===== config.mk =====
export PLATFORM = ihp-sg13g2
export DESIGN_NAME = pll_reset_sequencer_flat
export DESIGN_NICKNAME = d
export VERILOG_FILES = /design/src/rtl/pll_reset_sequencer_if.sv /design/src/rtl/pll_reset_sequencer.sv /design/src/flat_wrapper.sv
export SDC_FILE = /design/constraint.sdc
export NUM_CORES = 1
export LEC_CHECK = 0
export BUFFER_PORTS_ARGS = -buffer_cell sg13g2_buf_2
export CORE_UTILIZATION = 51
export CTS_CLUSTER_DIAMETER = 80
export DETAILED_ROUTE_END_ITERATION = 10
export HOLD_SLACK_MARGIN = 0.08
export MAX_ROUTING_LAYER = Metal4
export PLACE_DENSITY = 0.74
export SLEW_MARGIN = 20
export SYNTH_ARGS = -nofsm -noshare
export SYNTH_HDL_FRONTEND = slang
export SYNTH_SLANG_ARGS = --single-unit
export TNS_END_PERCENT = 5

===== constraint.sdc =====
create_clock -name clk -period 1.3 [get_ports clk]
set_clock_uncertainty 0.05 [all_clocks]
set_input_delay 0.39 -clock clk [delete_from_list [all_inputs] [get_ports clk]]
set_output_delay 0.39 -clock clk [all_outputs]
set_load 0.02 [all_outputs]

===== src/rtl/pll_reset_sequencer_if.sv =====
// Signal bundle between the PLL reset sequencer and the PLL / system reset tree.
// The master modport is the sequencer side; the slave modport is the PLL/system side.
interface pll_reset_sequencer_if;
  logic       pll_locked;
  logic       pll_rst;
  logic       sys_rst;
  logic [2:0] state;
  logic [7:0] lock_lost_cnt;

  modport master (
    input  pll_locked,
    output pll_rst,
    output sys_rst,
    output state,
    output lock_lost_cnt
  );

  modport slave (
    output pll_locked,
    input  pll_rst,
    input  sys_rst,
    input  state,
    input  lock_lost_cnt
  );
endinterface


===== src/rtl/pll_reset_sequencer.sv =====
// Filters the raw PLL lock into a system reset that releases only after stable lock.
// Define PLL_LOCK_TIMEOUT_EN to pulse pll_rst when lock does not arrive in time.
module pll_reset_sequencer #(
  parameter int unsigned LOCK_STABLE_CYCLES = 1024,
  parameter int unsigned RESET_HOLD_CYCLES  = 16,
  parameter int unsigned LOSS_FILTER_CYCLES = 4,
  parameter int unsigned TIMEOUT_CYCLES     = 250000,
  parameter int unsigned PLL_RST_CYCLES     = 32
) (
  input logic                   clk,
  input logic                   rst,
  pll_reset_sequencer_if.master io
);

  typedef enum logic [2:0] {
    WAIT_LOCK = 3'd0,
    STABLE    = 3'd1,
    HOLD      = 3'd2,
    RUN       = 3'd3,
    PLL_RST   = 3'd4
  } state_t;

  localparam int unsigned MAX_A = (LOCK_STABLE_CYCLES > RESET_HOLD_CYCLES) ?
                                  LOCK_STABLE_CYCLES : RESET_HOLD_CYCLES;
  localparam int unsigned MAX_B = (MAX_A > LOSS_FILTER_CYCLES) ? MAX_A : LOSS_FILTER_CYCLES;
`ifdef PLL_LOCK_TIMEOUT_EN
  localparam int unsigned MAX_C = (MAX_B > TIMEOUT_CYCLES) ? MAX_B : TIMEOUT_CYCLES;
  localparam int unsigned MAX_P = (MAX_C > PLL_RST_CYCLES) ? MAX_C : PLL_RST_CYCLES;
`else
  localparam int unsigned MAX_P = MAX_B;
`endif
  localparam int unsigned CW = $clog2(MAX_P) + 1;

  if (LOCK_STABLE_CYCLES < 1 || RESET_HOLD_CYCLES < 1 || LOSS_FILTER_CYCLES < 1 ||
      TIMEOUT_CYCLES < 1 || PLL_RST_CYCLES < 1) begin : g_param_check
    $error("pll_reset_sequencer: all cycle parameters must be >= 1");
  end

  logic [1:0]    sync_q;
  logic          locked_s;
  state_t        state_q, state_d;
  logic [CW-1:0] cnt_q, cnt_d;
  logic          sys_rst_q, sys_rst_d;
  logic [7:0]    lost_q, lost_d;

  assign locked_s = sync_q[1];

  always_comb begin
    state_d = state_q;
    cnt_d   = cnt_q + CW'(1);
    lost_d  = lost_q;
    case (state_q)
      WAIT_LOCK: begin
        if (locked_s) state_d = STABLE;
`ifdef PLL_LOCK_TIMEOUT_EN
        else if (cnt_q == CW'(TIMEOUT_CYCLES - 1)) state_d = PLL_RST;
`else
        else cnt_d = cnt_q;
`endif
      end
      STABLE: begin
        if (!locked_s) state_d = WAIT_LOCK;
        else if (cnt_q == CW'(LOCK_STABLE_CYCLES - 1)) state_d = HOLD;
      end
      HOLD: begin
        if (!locked_s) state_d = WAIT_LOCK;
        else if (cnt_q == CW'(RESET_HOLD_CYCLES - 1)) state_d = RUN;
      end
      RUN: begin
        // In RUN the shared counter measures the current run of unlocked cycles.
        if (locked_s) begin
          cnt_d = '0;
        end else if (cnt_q == CW'(LOSS_FILTER_CYCLES - 1)) begin
          state_d = WAIT_LOCK;
          if (lost_q != '1) lost_d = lost_q + 8'd1;
        end
      end
      PLL_RST: begin
`ifdef PLL_LOCK_TIMEOUT_EN
        if (cnt_q == CW'(PLL_RST_CYCLES - 1)) state_d = WAIT_LOCK;
`else
        state_d = WAIT_LOCK;
`endif
      end
      default: state_d = WAIT_LOCK;
    endcase
    if (state_d != state_q) cnt_d = '0;
    sys_rst_d = (state_d != RUN);
  end

  always_ff @(posedge clk) begin
    if (rst) begin
      sync_q    <= '0;
      state_q   <= WAIT_LOCK;
      cnt_q     <= '0;
      sys_rst_q <= 1'b1;
      lost_q    <= '0;
    end else begin
      sync_q    <= {sync_q[0], io.pll_locked};
      state_q   <= state_d;
      cnt_q     <= cnt_d;
      sys_rst_q <= sys_rst_d;
      lost_q    <= lost_d;
    end
  end

`ifdef PLL_LOCK_TIMEOUT_EN
  logic pll_rst_q, pll_rst_d;
  assign pll_rst_d = (state_d == PLL_RST);
  always_ff @(posedge clk) begin
    if (rst) pll_rst_q <= 1'b0;
    else     pll_rst_q <= pll_rst_d;
  end
  assign io.pll_rst = pll_rst_q;
`else
  assign io.pll_rst = 1'b0;
`endif

  assign io.sys_rst       = sys_rst_q;
  assign io.state         = state_q;
  assign io.lock_lost_cnt = lost_q;

endmodule

===== src/flat_wrapper.sv =====
// flat-port wrapper written by rule: the top's interface ports become plain ports
module pll_reset_sequencer_flat 
#(
  parameter int unsigned LOCK_STABLE_CYCLES = 1024,
  parameter int unsigned RESET_HOLD_CYCLES  = 16,
  parameter int unsigned LOSS_FILTER_CYCLES = 4,
  parameter int unsigned TIMEOUT_CYCLES     = 250000,
  parameter int unsigned PLL_RST_CYCLES     = 32
)
  (clk, rst, io_pll_locked, io_pll_rst, io_sys_rst, io_state, io_lock_lost_cnt);
  pll_reset_sequencer_if io_i ();
  input logic clk;
  input logic rst;
  input wire logic [$bits(io_i.pll_locked)-1:0] io_pll_locked;
  output wire logic [$bits(io_i.pll_rst)-1:0] io_pll_rst;
  output wire logic [$bits(io_i.sys_rst)-1:0] io_sys_rst;
  output wire logic [$bits(io_i.state)-1:0] io_state;
  output wire logic [$bits(io_i.lock_lost_cnt)-1:0] io_lock_lost_cnt;
  assign io_i.pll_locked = io_pll_locked;
  assign io_pll_rst = io_i.pll_rst;
  assign io_sys_rst = io_i.sys_rst;
  assign io_state = io_i.state;
  assign io_lock_lost_cnt = io_i.lock_lost_cnt;
  pll_reset_sequencer #(.LOCK_STABLE_CYCLES(LOCK_STABLE_CYCLES), .RESET_HOLD_CYCLES(RESET_HOLD_CYCLES), .LOSS_FILTER_CYCLES(LOSS_FILTER_CYCLES), .TIMEOUT_CYCLES(TIMEOUT_CYCLES), .PLL_RST_CYCLES(PLL_RST_CYCLES)) u_core (.clk(clk), .rst(rst), .io(io_i));
endmodule

==> flow_summary.toml, run 1 <==
[floorplanning]
row_count = 17
initial_core_util = 0.541
n_tap_cell = 0
die-area_um2 = 10500
core_area_um2 = 4320
io_pins = 16
die_w_um = 103
die_h_um = 103

[setup_path]
required_ns = 1.33
r2r-end = "u_core.io.lock_lost_cnt[7]"
critPathSlowestCell = "or4_1"
cp_slowest_stage_delay_ns = 0.23
critPathMaxFanout = 6
crit_top_cell = "or4_1"
r2r_slack_ns = -0.01
crit_path_start = "u_core.cnt_q[4]"
worstPathCellList = "or4_1, or4_1, buf_4, nor2_2, buf_1, nand3_1, a21oi_1"
worst-setup-path-type = "reg2reg"
worstPathArrival_ns = 1.34
reg2regPathDepth = 7
cp-endpoint = "u_core.io.lock_lost_cnt[7]"
cp-start-kind = "flop"
endpoint_kind = "flop"
timing.rr.start = "u_core.cnt_q[4]"

[route]
drt-metal2-wl_mm = 2.15
route.metal4.wl_um = 88
vias = 1108
drt_first_pass_iters = 4
ant_nets = 0
drtIter0Drc = 83
wl_mm = 3.92
dr_wl_metal3_mm = 1.69
drt-vias-per-instance = 5.57
routedWlPerCell_um = 19.7
drc_errors = 0

[final_layout]
fin_nets = 204
fillerInstances = 217
utilization = 0.657
final_cell_mix = "24 x tiehi, 23 x dfrbpq_1, 20 x buf_2, 18 x nor3_1, 18 x buf_1"
syn2layout_area_growth_pct = 21.4
diodes = 0
drive_above_1_share = 0.151
final_common_cell = "tiehi"

[cts]
path_clk_slew_ns = 0.07
cts_buffers = 5
cts_sinks = 24
clock_latency_ns = 0.21
cts_buffer_depth = 2
htree_levels = 2
tritoncts = "done"
cts-root-buf = "buf_2"
holdBufCountCts = 0

[sta]
finalCritPeriodShare = 1.01
drv_fanout = 0
final_hold_viol_count = 0
fmax_mhz = 764
rsz0062_at_grt = "yes"
slew_violations = 0
hold_slack_ns = 0.220
tightest_slew_ns = 0.319
fin_crit_ns = 1.31
slew-limit-headroom = 0.873
layout_setup_ws_ns = -0.00958
setup_viol = 2

[grt]
grt_overflow = 0
grt_use_total = 0.0784
grt_first_pass_wirelength_mm = 6.66
antenna_found_initial = 0
grt_max_degree = 9
grt_pass1_vias = 1170

[power]
p_per_area_nw_per_um2 = 444
leakage_uw = 0.103
ir_drop_mv = 3.17

[outcome]
violations = "negative setup slack"
outcome = "finished, violations left"

[place]
gp_congestion = 0.581
dpl.hpwl_mm = 2.99
place_ws_ns = -0.0226
port_buffers = 13

[synth]
synth.ff_latch_count = 24
synth_cell_types = 29
synth-seq-area-share = 0.503
synth_area_per_cell_um2 = 16.6
syn_area_um2 = 2340
ys_warn_count = 1
syn-instance-count = 141

[run]
maxCapViolations = 0

[hold_path]
min_path_type = "reg2reg"
[metal layers]
layer   track usage  share of wire
Metal2        0.145           0.55
Metal3       0.0866           0.43
Metal4     0.000464          0.022
Metal5            -              0
[kinds of logic after synthesis]
| kind of cell | Yosys count | share of synthesized area |
|---|---|---|
| AOI/OAI and AO/OA | 9 | 0.0380 |
| other | 2 | 0.00621 |
| buffers and inverters | 13 | 0.0396 |
| and+or+nand+nor | 79 | 0.325 |
| muxes | 1 | 0.00776 |
| xor gates and xnor gates | 13 | 0.0807 |
| DFF | 24 | 0.503 |
[how the worst min path moves through the flow]
stage                          start          endpoint  slack [ns]  depth (start not counted)
finish              u_core.sync_q[0]  u_core.sync_q[1]        0.22                          1
CTS                 u_core.sync_q[0]  u_core.sync_q[1]        0.22                          1
detailed placement  u_core.sync_q[0]  u_core.sync_q[1]        0.21                          1
global placement    u_core.sync_q[0]  u_core.sync_q[1]        0.20                          1
global route        u_core.sync_q[0]  u_core.sync_q[1]        0.24                          1
floorplan           u_core.sync_q[0]  u_core.sync_q[1]        0.20                          1
[stage by stage]
stage | setup TNS, ns | instance area [um^2] | power, uW | cells
after floorplan | 0 | 2510 | 1040 | 165
after global placement | -0.0126 | 2700 | 1050 | 187
after detailed placement | -0.0500 | 2700 | 1060 | 187
after CTS | 0 | 2790 | 1270 | 198
after global routing | -1.45 | 2840 | 1300 | 199
final | -0.0137 | 2840 | 1260 | 199
[flip-flops by register name (all words and copies together) (netlist names)]
| name | flops |
|---|---|
| u_core.io.lock_lost_cnt | 8 |
| u_core.cnt_q | 11 |
| u_core.io.sys_rst | 1 |
| u_core.sync_q | 2 |
| u_core.io.state | 2 |
[what timing repair did]
item / CTS / global route
setup endpoints to repair: 15 / 19
pin swaps: 2 / 4
setup buffers: 6 / 1
gates resized for setup: 3 / 3
[worst max-delay path, delay by kind of cell (launching register included)]
family                 cells  cell delay [ns]
AO/OA/AOI/OAI              1             0.08
AND/OR/NAND/NOR            4             0.65
flip-flops                 1             0.19
buffers and inverters      2             0.21
[Yosys cell counts]
cell | number | area share
xnor2_1 | 9 | 0.056
inv_1 | 7 | 0.016
nand2b_2 | 1 | 0.0062
buf_2 | 2 | 0.0078
or3_1 | 1 | 0.0054
dfrbpq_1 | 24 | 0.50
nand4_1 | 4 | 0.019
nor4_2 | 2 | 0.019
nand2_1 | 9 | 0.028
mux2_1 | 1 | 0.0078
o21ai_1 | 1 | 0.0039
a21oi_1 | 6 | 0.023
nor2_2 | 1 | 0.0047
xor2_1 | 4 | 0.025
nor3_1 | 19 | 0.074
nor2_1 | 14 | 0.043
tiehi | 1 | 0.0031
a22oi_1 | 1 | 0.0046
and4_1 | 2 | 0.012
buf_1 | 3 | 0.0093
or4_1 | 3 | 0.019
nor4_1 | 7 | 0.033
a221oi_1 | 1 | 0.0062
buf_4 | 1 | 0.0062
nor2b_1 | 5 | 0.019
tielo | 1 | 0.0031
and2_1 | 1 | 0.0039
or2_1 | 2 | 0.0078
nand3_1 | 8 | 0.031
[power by group]
group          switching (uW)  total, uW  internal (uW)
Combinational            29.9       43.9           14.0
Sequential               3.94        996            992
Clock                     144        221           76.9
Total                     178       1260           1080
[cell type report]
class,instances,area [um^2],area share
multi-input combinational,102,1080,0.382
inverter,7,38.1,0.0134
clock buffer,5,45.4,0.0160
sequential,24,1180,0.415
tie,26,189,0.0665
timing repair buffer,35,305,0.107
No activity file was read; power rests on OpenSTA's default activity.
==> run 2: changes to the inputs <==
--- a/config.mk
+++ b/config.mk
@@ -10,8 +10,8 @@
 export CTS_CLUSTER_DIAMETER = 80
 export DETAILED_ROUTE_END_ITERATION = 10
 export HOLD_SLACK_MARGIN = 0.08
-export MAX_ROUTING_LAYER = Metal4
 export PLACE_DENSITY = 0.74
+export SKIP_LAST_GASP = 1
 export SLEW_MARGIN = 20
 export SYNTH_ARGS = -nofsm -noshare
 export SYNTH_HDL_FRONTEND = slang
==> flow_summary.toml, run 2 (same netlist as run 1, synthesis figures left out) <==
[route]
ant_nets = 0
routedWlPerCell_um = 19.7
drc_errors = 0
drt_first_pass_iters = 4
drtIter0Drc = 81
wl_mm = 3.91
drt-vias-per-instance = 5.53
vias = 1101

[sta]
finalCritPeriodShare = 1.01
tns_ns = -0.0358
layout_setup_ws_ns = -0.0132
setup_viol = 6
slew_violations = 0
fin_crit_ns = 1.31
slew-limit-headroom = 0.872
fmax_mhz = 761
final_hold_viol_count = 0
drv_fanout = 0
rsz0062_at_grt = "yes"
tightest_slew_ns = 0.321

[setup_path]
worstPathCellList = "or4_1, or4_1, buf_4, buf_1, nor4_2, xnor2_1, nor2_1"
worst-setup-path-type = "reg2reg"
r2r-end = "u_core.io.lock_lost_cnt[4]"
critPathSlowestCell = "or4_1"
cp-start-kind = "flop"
endpoint_kind = "flop"
critPathMaxFanout = 6
cp_slowest_stage_delay_ns = 0.23
timing.rr.start = "u_core.cnt_q[4]"
crit_path_start = "u_core.cnt_q[4]"
worstPathArrival_ns = 1.36
cp-endpoint = "u_core.io.lock_lost_cnt[4]"
required_ns = 1.35
crit_top_cell = "or4_1"
reg2regPathDepth = 7
r2r_slack_ns = -0.01

[power]
ir_drop_mv = 3.17
seqPwrFrac = 0.789
p_clk_frac = 0.177
p_per_area_nw_per_um2 = 446
p_sw_uw = 180
internal_power_uw = 1080
leakage_uw = 0.104
swShare = 0.142
comb_power_share = 0.034

[hold_path]
min_path_type = "reg2reg"
worstHoldStart = "u_core.sync_q[0]"
whs_path_depth = 1

[grt]
grt_overflow = 0
grt_first_pass_wirelength_mm = 6.66
grt_pass1_vias = 1164
grt_max_degree = 9
grt_use_total = 0.0562
antenna_found_initial = 0

[floorplanning]
core_area_um2 = 4320
n_tap_cell = 0
die-area_um2 = 10500
row_count = 17
io_pins = 16
die_h_um = 103
initial_core_util = 0.541
die_w_um = 103

[run]
maxCapViolations = 0

[cts]
cts_buffers = 5
tritoncts = "done"
holdBufCountCts = 0
clock_latency_ns = 0.21
cts-root-buf = "buf_2"
cts_buffer_depth = 2
cts_sinks = 24
path_clk_slew_ns = 0.07
htree_levels = 2

[final_layout]
diodes = 0
final_common_cell = "tiehi"
fin_nets = 204
utilization = 0.655
drive_above_1_share = 0.141
syn2layout_area_growth_pct = 21.0
final_cell_mix = "24 x tiehi, 23 x dfrbpq_1, 19 x nor3_1, 19 x buf_2, 19 x buf_1"
design_area_um2 = 2830
top_register = "u_core.cnt_q"
largest_reg_flops = 11

[place]
placed_cell_area_um2 = 2700
dpl.hpwl_mm = 2.99
port_buffers = 13
gp_congestion = 0.470

[outcome]
violations = "negative setup slack"
outcome = "finished, violations left"
==> run 2: worst min path at each step <==
stage                             endpoint  slack, ns
final                     u_core.sync_q[1]       0.22
after global routing      u_core.sync_q[1]       0.24
after CTS                 u_core.sync_q[1]       0.22
after detailed placement  u_core.sync_q[1]       0.21
after global placement    u_core.sync_q[1]       0.20
after floorplan           u_core.sync_q[1]       0.20
==> run 2: power groups by stage <==
stage | clock network, uW | logic (uW) | registers, uW
2_1_floorplan | 0 | 28.5 | 1010
3_3_place_gp | 0 | 40.0 | 1010
3_5_place_dp | 0 | 41.2 | 1010
4_1_cts | 235 | 41.8 | 994
5_1_grt | 259 | 49.1 | 992
6_report | 223 | 43.2 | 996
==> run 2: final cells by class <==
cell class / count / area (um^2)
Clock buffer: 5 / 45.4
Fill cell: 217 / 1490
Inverter: 7 / 38.1
Multi-Input combinational cell: 102 / 1080
Sequential cell: 24 / 1180
Tie cell: 26 / 189
Timing Repair Buffer: 35 / 303
==> run 2: repair_timing <==
| item | CTS | global route |
|---|---|---|
| endpoints found under the setup margin | 15 | 19 |
| hold endpoints to repair | 0 | 0 |
| pin swaps | 2 | 1 |
| gates resized for setup | 2 | 2 |
| setup buffers | 6 | 1 |
==> run 2: critical path, delay by kind of cell, from the launching register on <==
kind | cells | cell delay (ns)
xor gates and xnor gates | 1 | 0.13
buffers and inverters | 2 | 0.18
DFF | 1 | 0.19
and+or+nand+nor | 4 | 0.66
==> run 2: metal layers <==
layer   global-route usage  routed length (um)  up-vias
Metal1                   -                   -      604
Metal2               0.146                2170      483
Metal3              0.0866                1680       14
Metal4            0.000464                  61        0
Metal5                   0                   0        -
==> run 2: stage by stage <==
| stage | std cells | setup WS (ns) | hold WS [ns] | power (uW) |
|---|---|---|---|---|
| floorplan | 165 | 0.0581 | 0.196 | 1040 |
| global route | 199 | -0.119 | 0.236 | 1300 |
| finish | 199 | -0.0132 | 0.220 | 1260 |
| detailed placement | 187 | -0.0226 | 0.207 | 1060 |
| global placement | 187 | -0.0126 | 0.204 | 1050 |
| CTS | 198 | -0.00321 | 0.224 | 1270 |
==> run 3: changes to the inputs <==
--- a/config.mk
+++ b/config.mk
@@ -6,11 +6,13 @@
 export NUM_CORES = 1
 export LEC_CHECK = 0
 export BUFFER_PORTS_ARGS = -buffer_cell sg13g2_buf_2
-export CORE_UTILIZATION = 51
+export CELL_PAD_IN_SITES_DETAIL_PLACEMENT = 1
+export CELL_PAD_IN_SITES_GLOBAL_PLACEMENT = 2
+export CORE_UTILIZATION = 34
 export CTS_CLUSTER_DIAMETER = 80
 export DETAILED_ROUTE_END_ITERATION = 10
 export HOLD_SLACK_MARGIN = 0.08
-export PLACE_DENSITY = 0.74
+export PLACE_DENSITY = 0.73
 export SKIP_LAST_GASP = 1
 export SLEW_MARGIN = 20
 export SYNTH_ARGS = -nofsm -noshare
==> flow_summary.toml, run 3 (same netlist as run 1, synthesis figures left out) <==
[outcome]
outcome = "finished, violations left"
violations = "negative setup slack"

[place]
gp_congestion = 0.464
dpl.hpwl_mm = 3.53
dp_cells = 196
port_buffers = 13

[grt]
grt_first_pass_wirelength_mm = 7.63
grt_use_total = 0.0496
grt_pass1_vias = 1309
grt_max_degree = 9
grt_overflow = 0
antenna_found_initial = 0

[final_layout]
final_cell_mix = "30 x buf_1, 24 x dfrbpq_1, 24 x tiehi, 18 x nor3_1"
drive_above_1_share = 0.133
final_common_cell = "buf_1"
top_register = "u_core.cnt_q"
final_cells = 211
syn2layout_area_growth_pct = 26.0
diodes = 0
utilization = 0.449
fillerInstances = 481
largest_reg_flops = 11
fin_nets = 216

[setup_path]
endpoint_kind = "flop"
worst-setup-path-type = "reg2reg"
critPathSlowestCell = "or4_1"
worstPathArrival_ns = 1.38
cp-start-kind = "flop"
required_ns = 1.33
cp_slowest_stage_delay_ns = 0.23
worstPathCellList = "or4_1, nor4_1, a21oi_1, nor4_2, buf_4, nor3_1"
timing.rr.start = "u_core.cnt_q[4]"
crit_path_start = "u_core.cnt_q[4]"
critPathMaxFanout = 8

[power]
seqPwrFrac = 0.741
leakage_uw = 0.214
internal_power_uw = 1150
p_per_area_nw_per_um2 = 459
swShare = 0.145
p_clk_frac = 0.225
ir_drop_mv = 3.36
comb_power_share = 0.034
p_sw_uw = 196

[sta]
slew-limit-headroom = 0.879
fmax_mhz = 740
rsz0062_at_grt = "yes"
finalCritPeriodShare = 1.04
tightest_slew_ns = 0.303
hold_slack_ns = 0.221
final_hold_viol_count = 0
slew_violations = 0
fin_crit_ns = 1.35
setup_viol = 16
layout_setup_ws_ns = -0.0509
drv_fanout = 0

[cts]
cts-root-buf = "buf_4"
cts_buffer_depth = 2
clock_latency_ns = 0.20
htree_levels = 2
cts_buffers = 5
path_clk_slew_ns = 0.05
tritoncts = "done"
cts_sinks = 24

[route]
drtIter0Drc = 38
drt-vias-per-instance = 5.58
ant_nets = 0
vias = 1178
routedWlPerCell_um = 22.4
drc_errors = 0
wl_mm = 4.72
drt_first_pass_iters = 4

[floorplanning]
initial_core_util = 0.357
core_area_um2 = 6550
die_h_um = 118
die-area_um2 = 13900
row_count = 21
n_tap_cell = 0
io_pins = 16
die_w_um = 118

[hold_path]
worstHoldStart = "u_core.sync_q[0]"
min_path_type = "reg2reg"

[run]
maxCapViolations = 0
-- run 3: cell count changes in the layout (fill, tap and decap cells not counted), sizes merged --
cell,change
buf,+12
-- run 3: layer usage --
| layer | part of all wire | GRT usage | vias to the layer above | wire, um |
|---|---|---|---|---|
| Metal5 | 0 | 0 | - | 0 |
| Metal1 | - | - | 634 | - |
| Metal2 | 0.53 | 0.124 | 531 | 2510 |
| Metal3 | 0.45 | 0.0794 | 13 | 2130 |
| Metal4 | 0.017 | 0 | 0 | 79 |
-- run 3: power groups by stage --
stage / logic [uW] / clock network [uW] / registers, uW
2_1_floorplan: 28.5 / 0 / 1010
3_3_place_gp: 45.0 / 0 / 1010
3_5_place_dp: 45.0 / 0 / 1010
4_1_cts: 45.3 / 323 / 1000
5_1_grt: 53.0 / 355 / 999
6_report: 46.5 / 304 / 1000
-- run 3: area by class of cell --
cell class / instances / area, um^2 / share of cell area
Sequential cell: 24 / 1180 / 0.399
Timing Repair Buffer: 47 / 397 / 0.135
Multi-Input combinational cell: 102 / 1070 / 0.364
Tie cell: 26 / 189 / 0.0641
Inverter: 7 / 38.1 / 0.0129
Clock buffer: 5 / 72.6 / 0.0246
-- run 3: critical path: cells and delay by family, from the launching register on --
| family | cells | cell delay, ns |
|---|---|---|
| buffers and inverters | 1 | 0.16 |
| and+or+nand+nor | 4 | 0.69 |
| AOI/OAI and AO/OA | 1 | 0.15 |
| DFF | 1 | 0.18 |
-- run 3: worst paths after layout --
check,end,slack (ns),depth (start not counted)
setup / recovery,u_core.cnt_q[5],-0.05,6
hold reg to reg,u_core.sync_q[1],0.22,1
hold / removal,u_core.sync_q[1],0.22,1
setup reg to reg,u_core.cnt_q[5],-0.05,6
-- run 3: metrics by stage --
step	instance area, um^2	setup slack (ns)	TNS (ns)	total power [uW]
after floorplan	2510	0.0581	0	1040
after global placement	2770	0.00419	0	1060
after detailed placement	2770	-0.0681	-0.114	1060
after CTS	2920	-0.0106	-0.0192	1370
after global routing	2940	-0.171	-2.50	1410
final	2940	-0.0509	-0.470	1350
-- run 3: timing repair --
action                     in CTS  in global routing
pin swaps                       4                  2
gates resized for setup         1                  1
setup endpoints to repair      14                 21
setup buffers                   9                  1
hold buffers                    0                  0
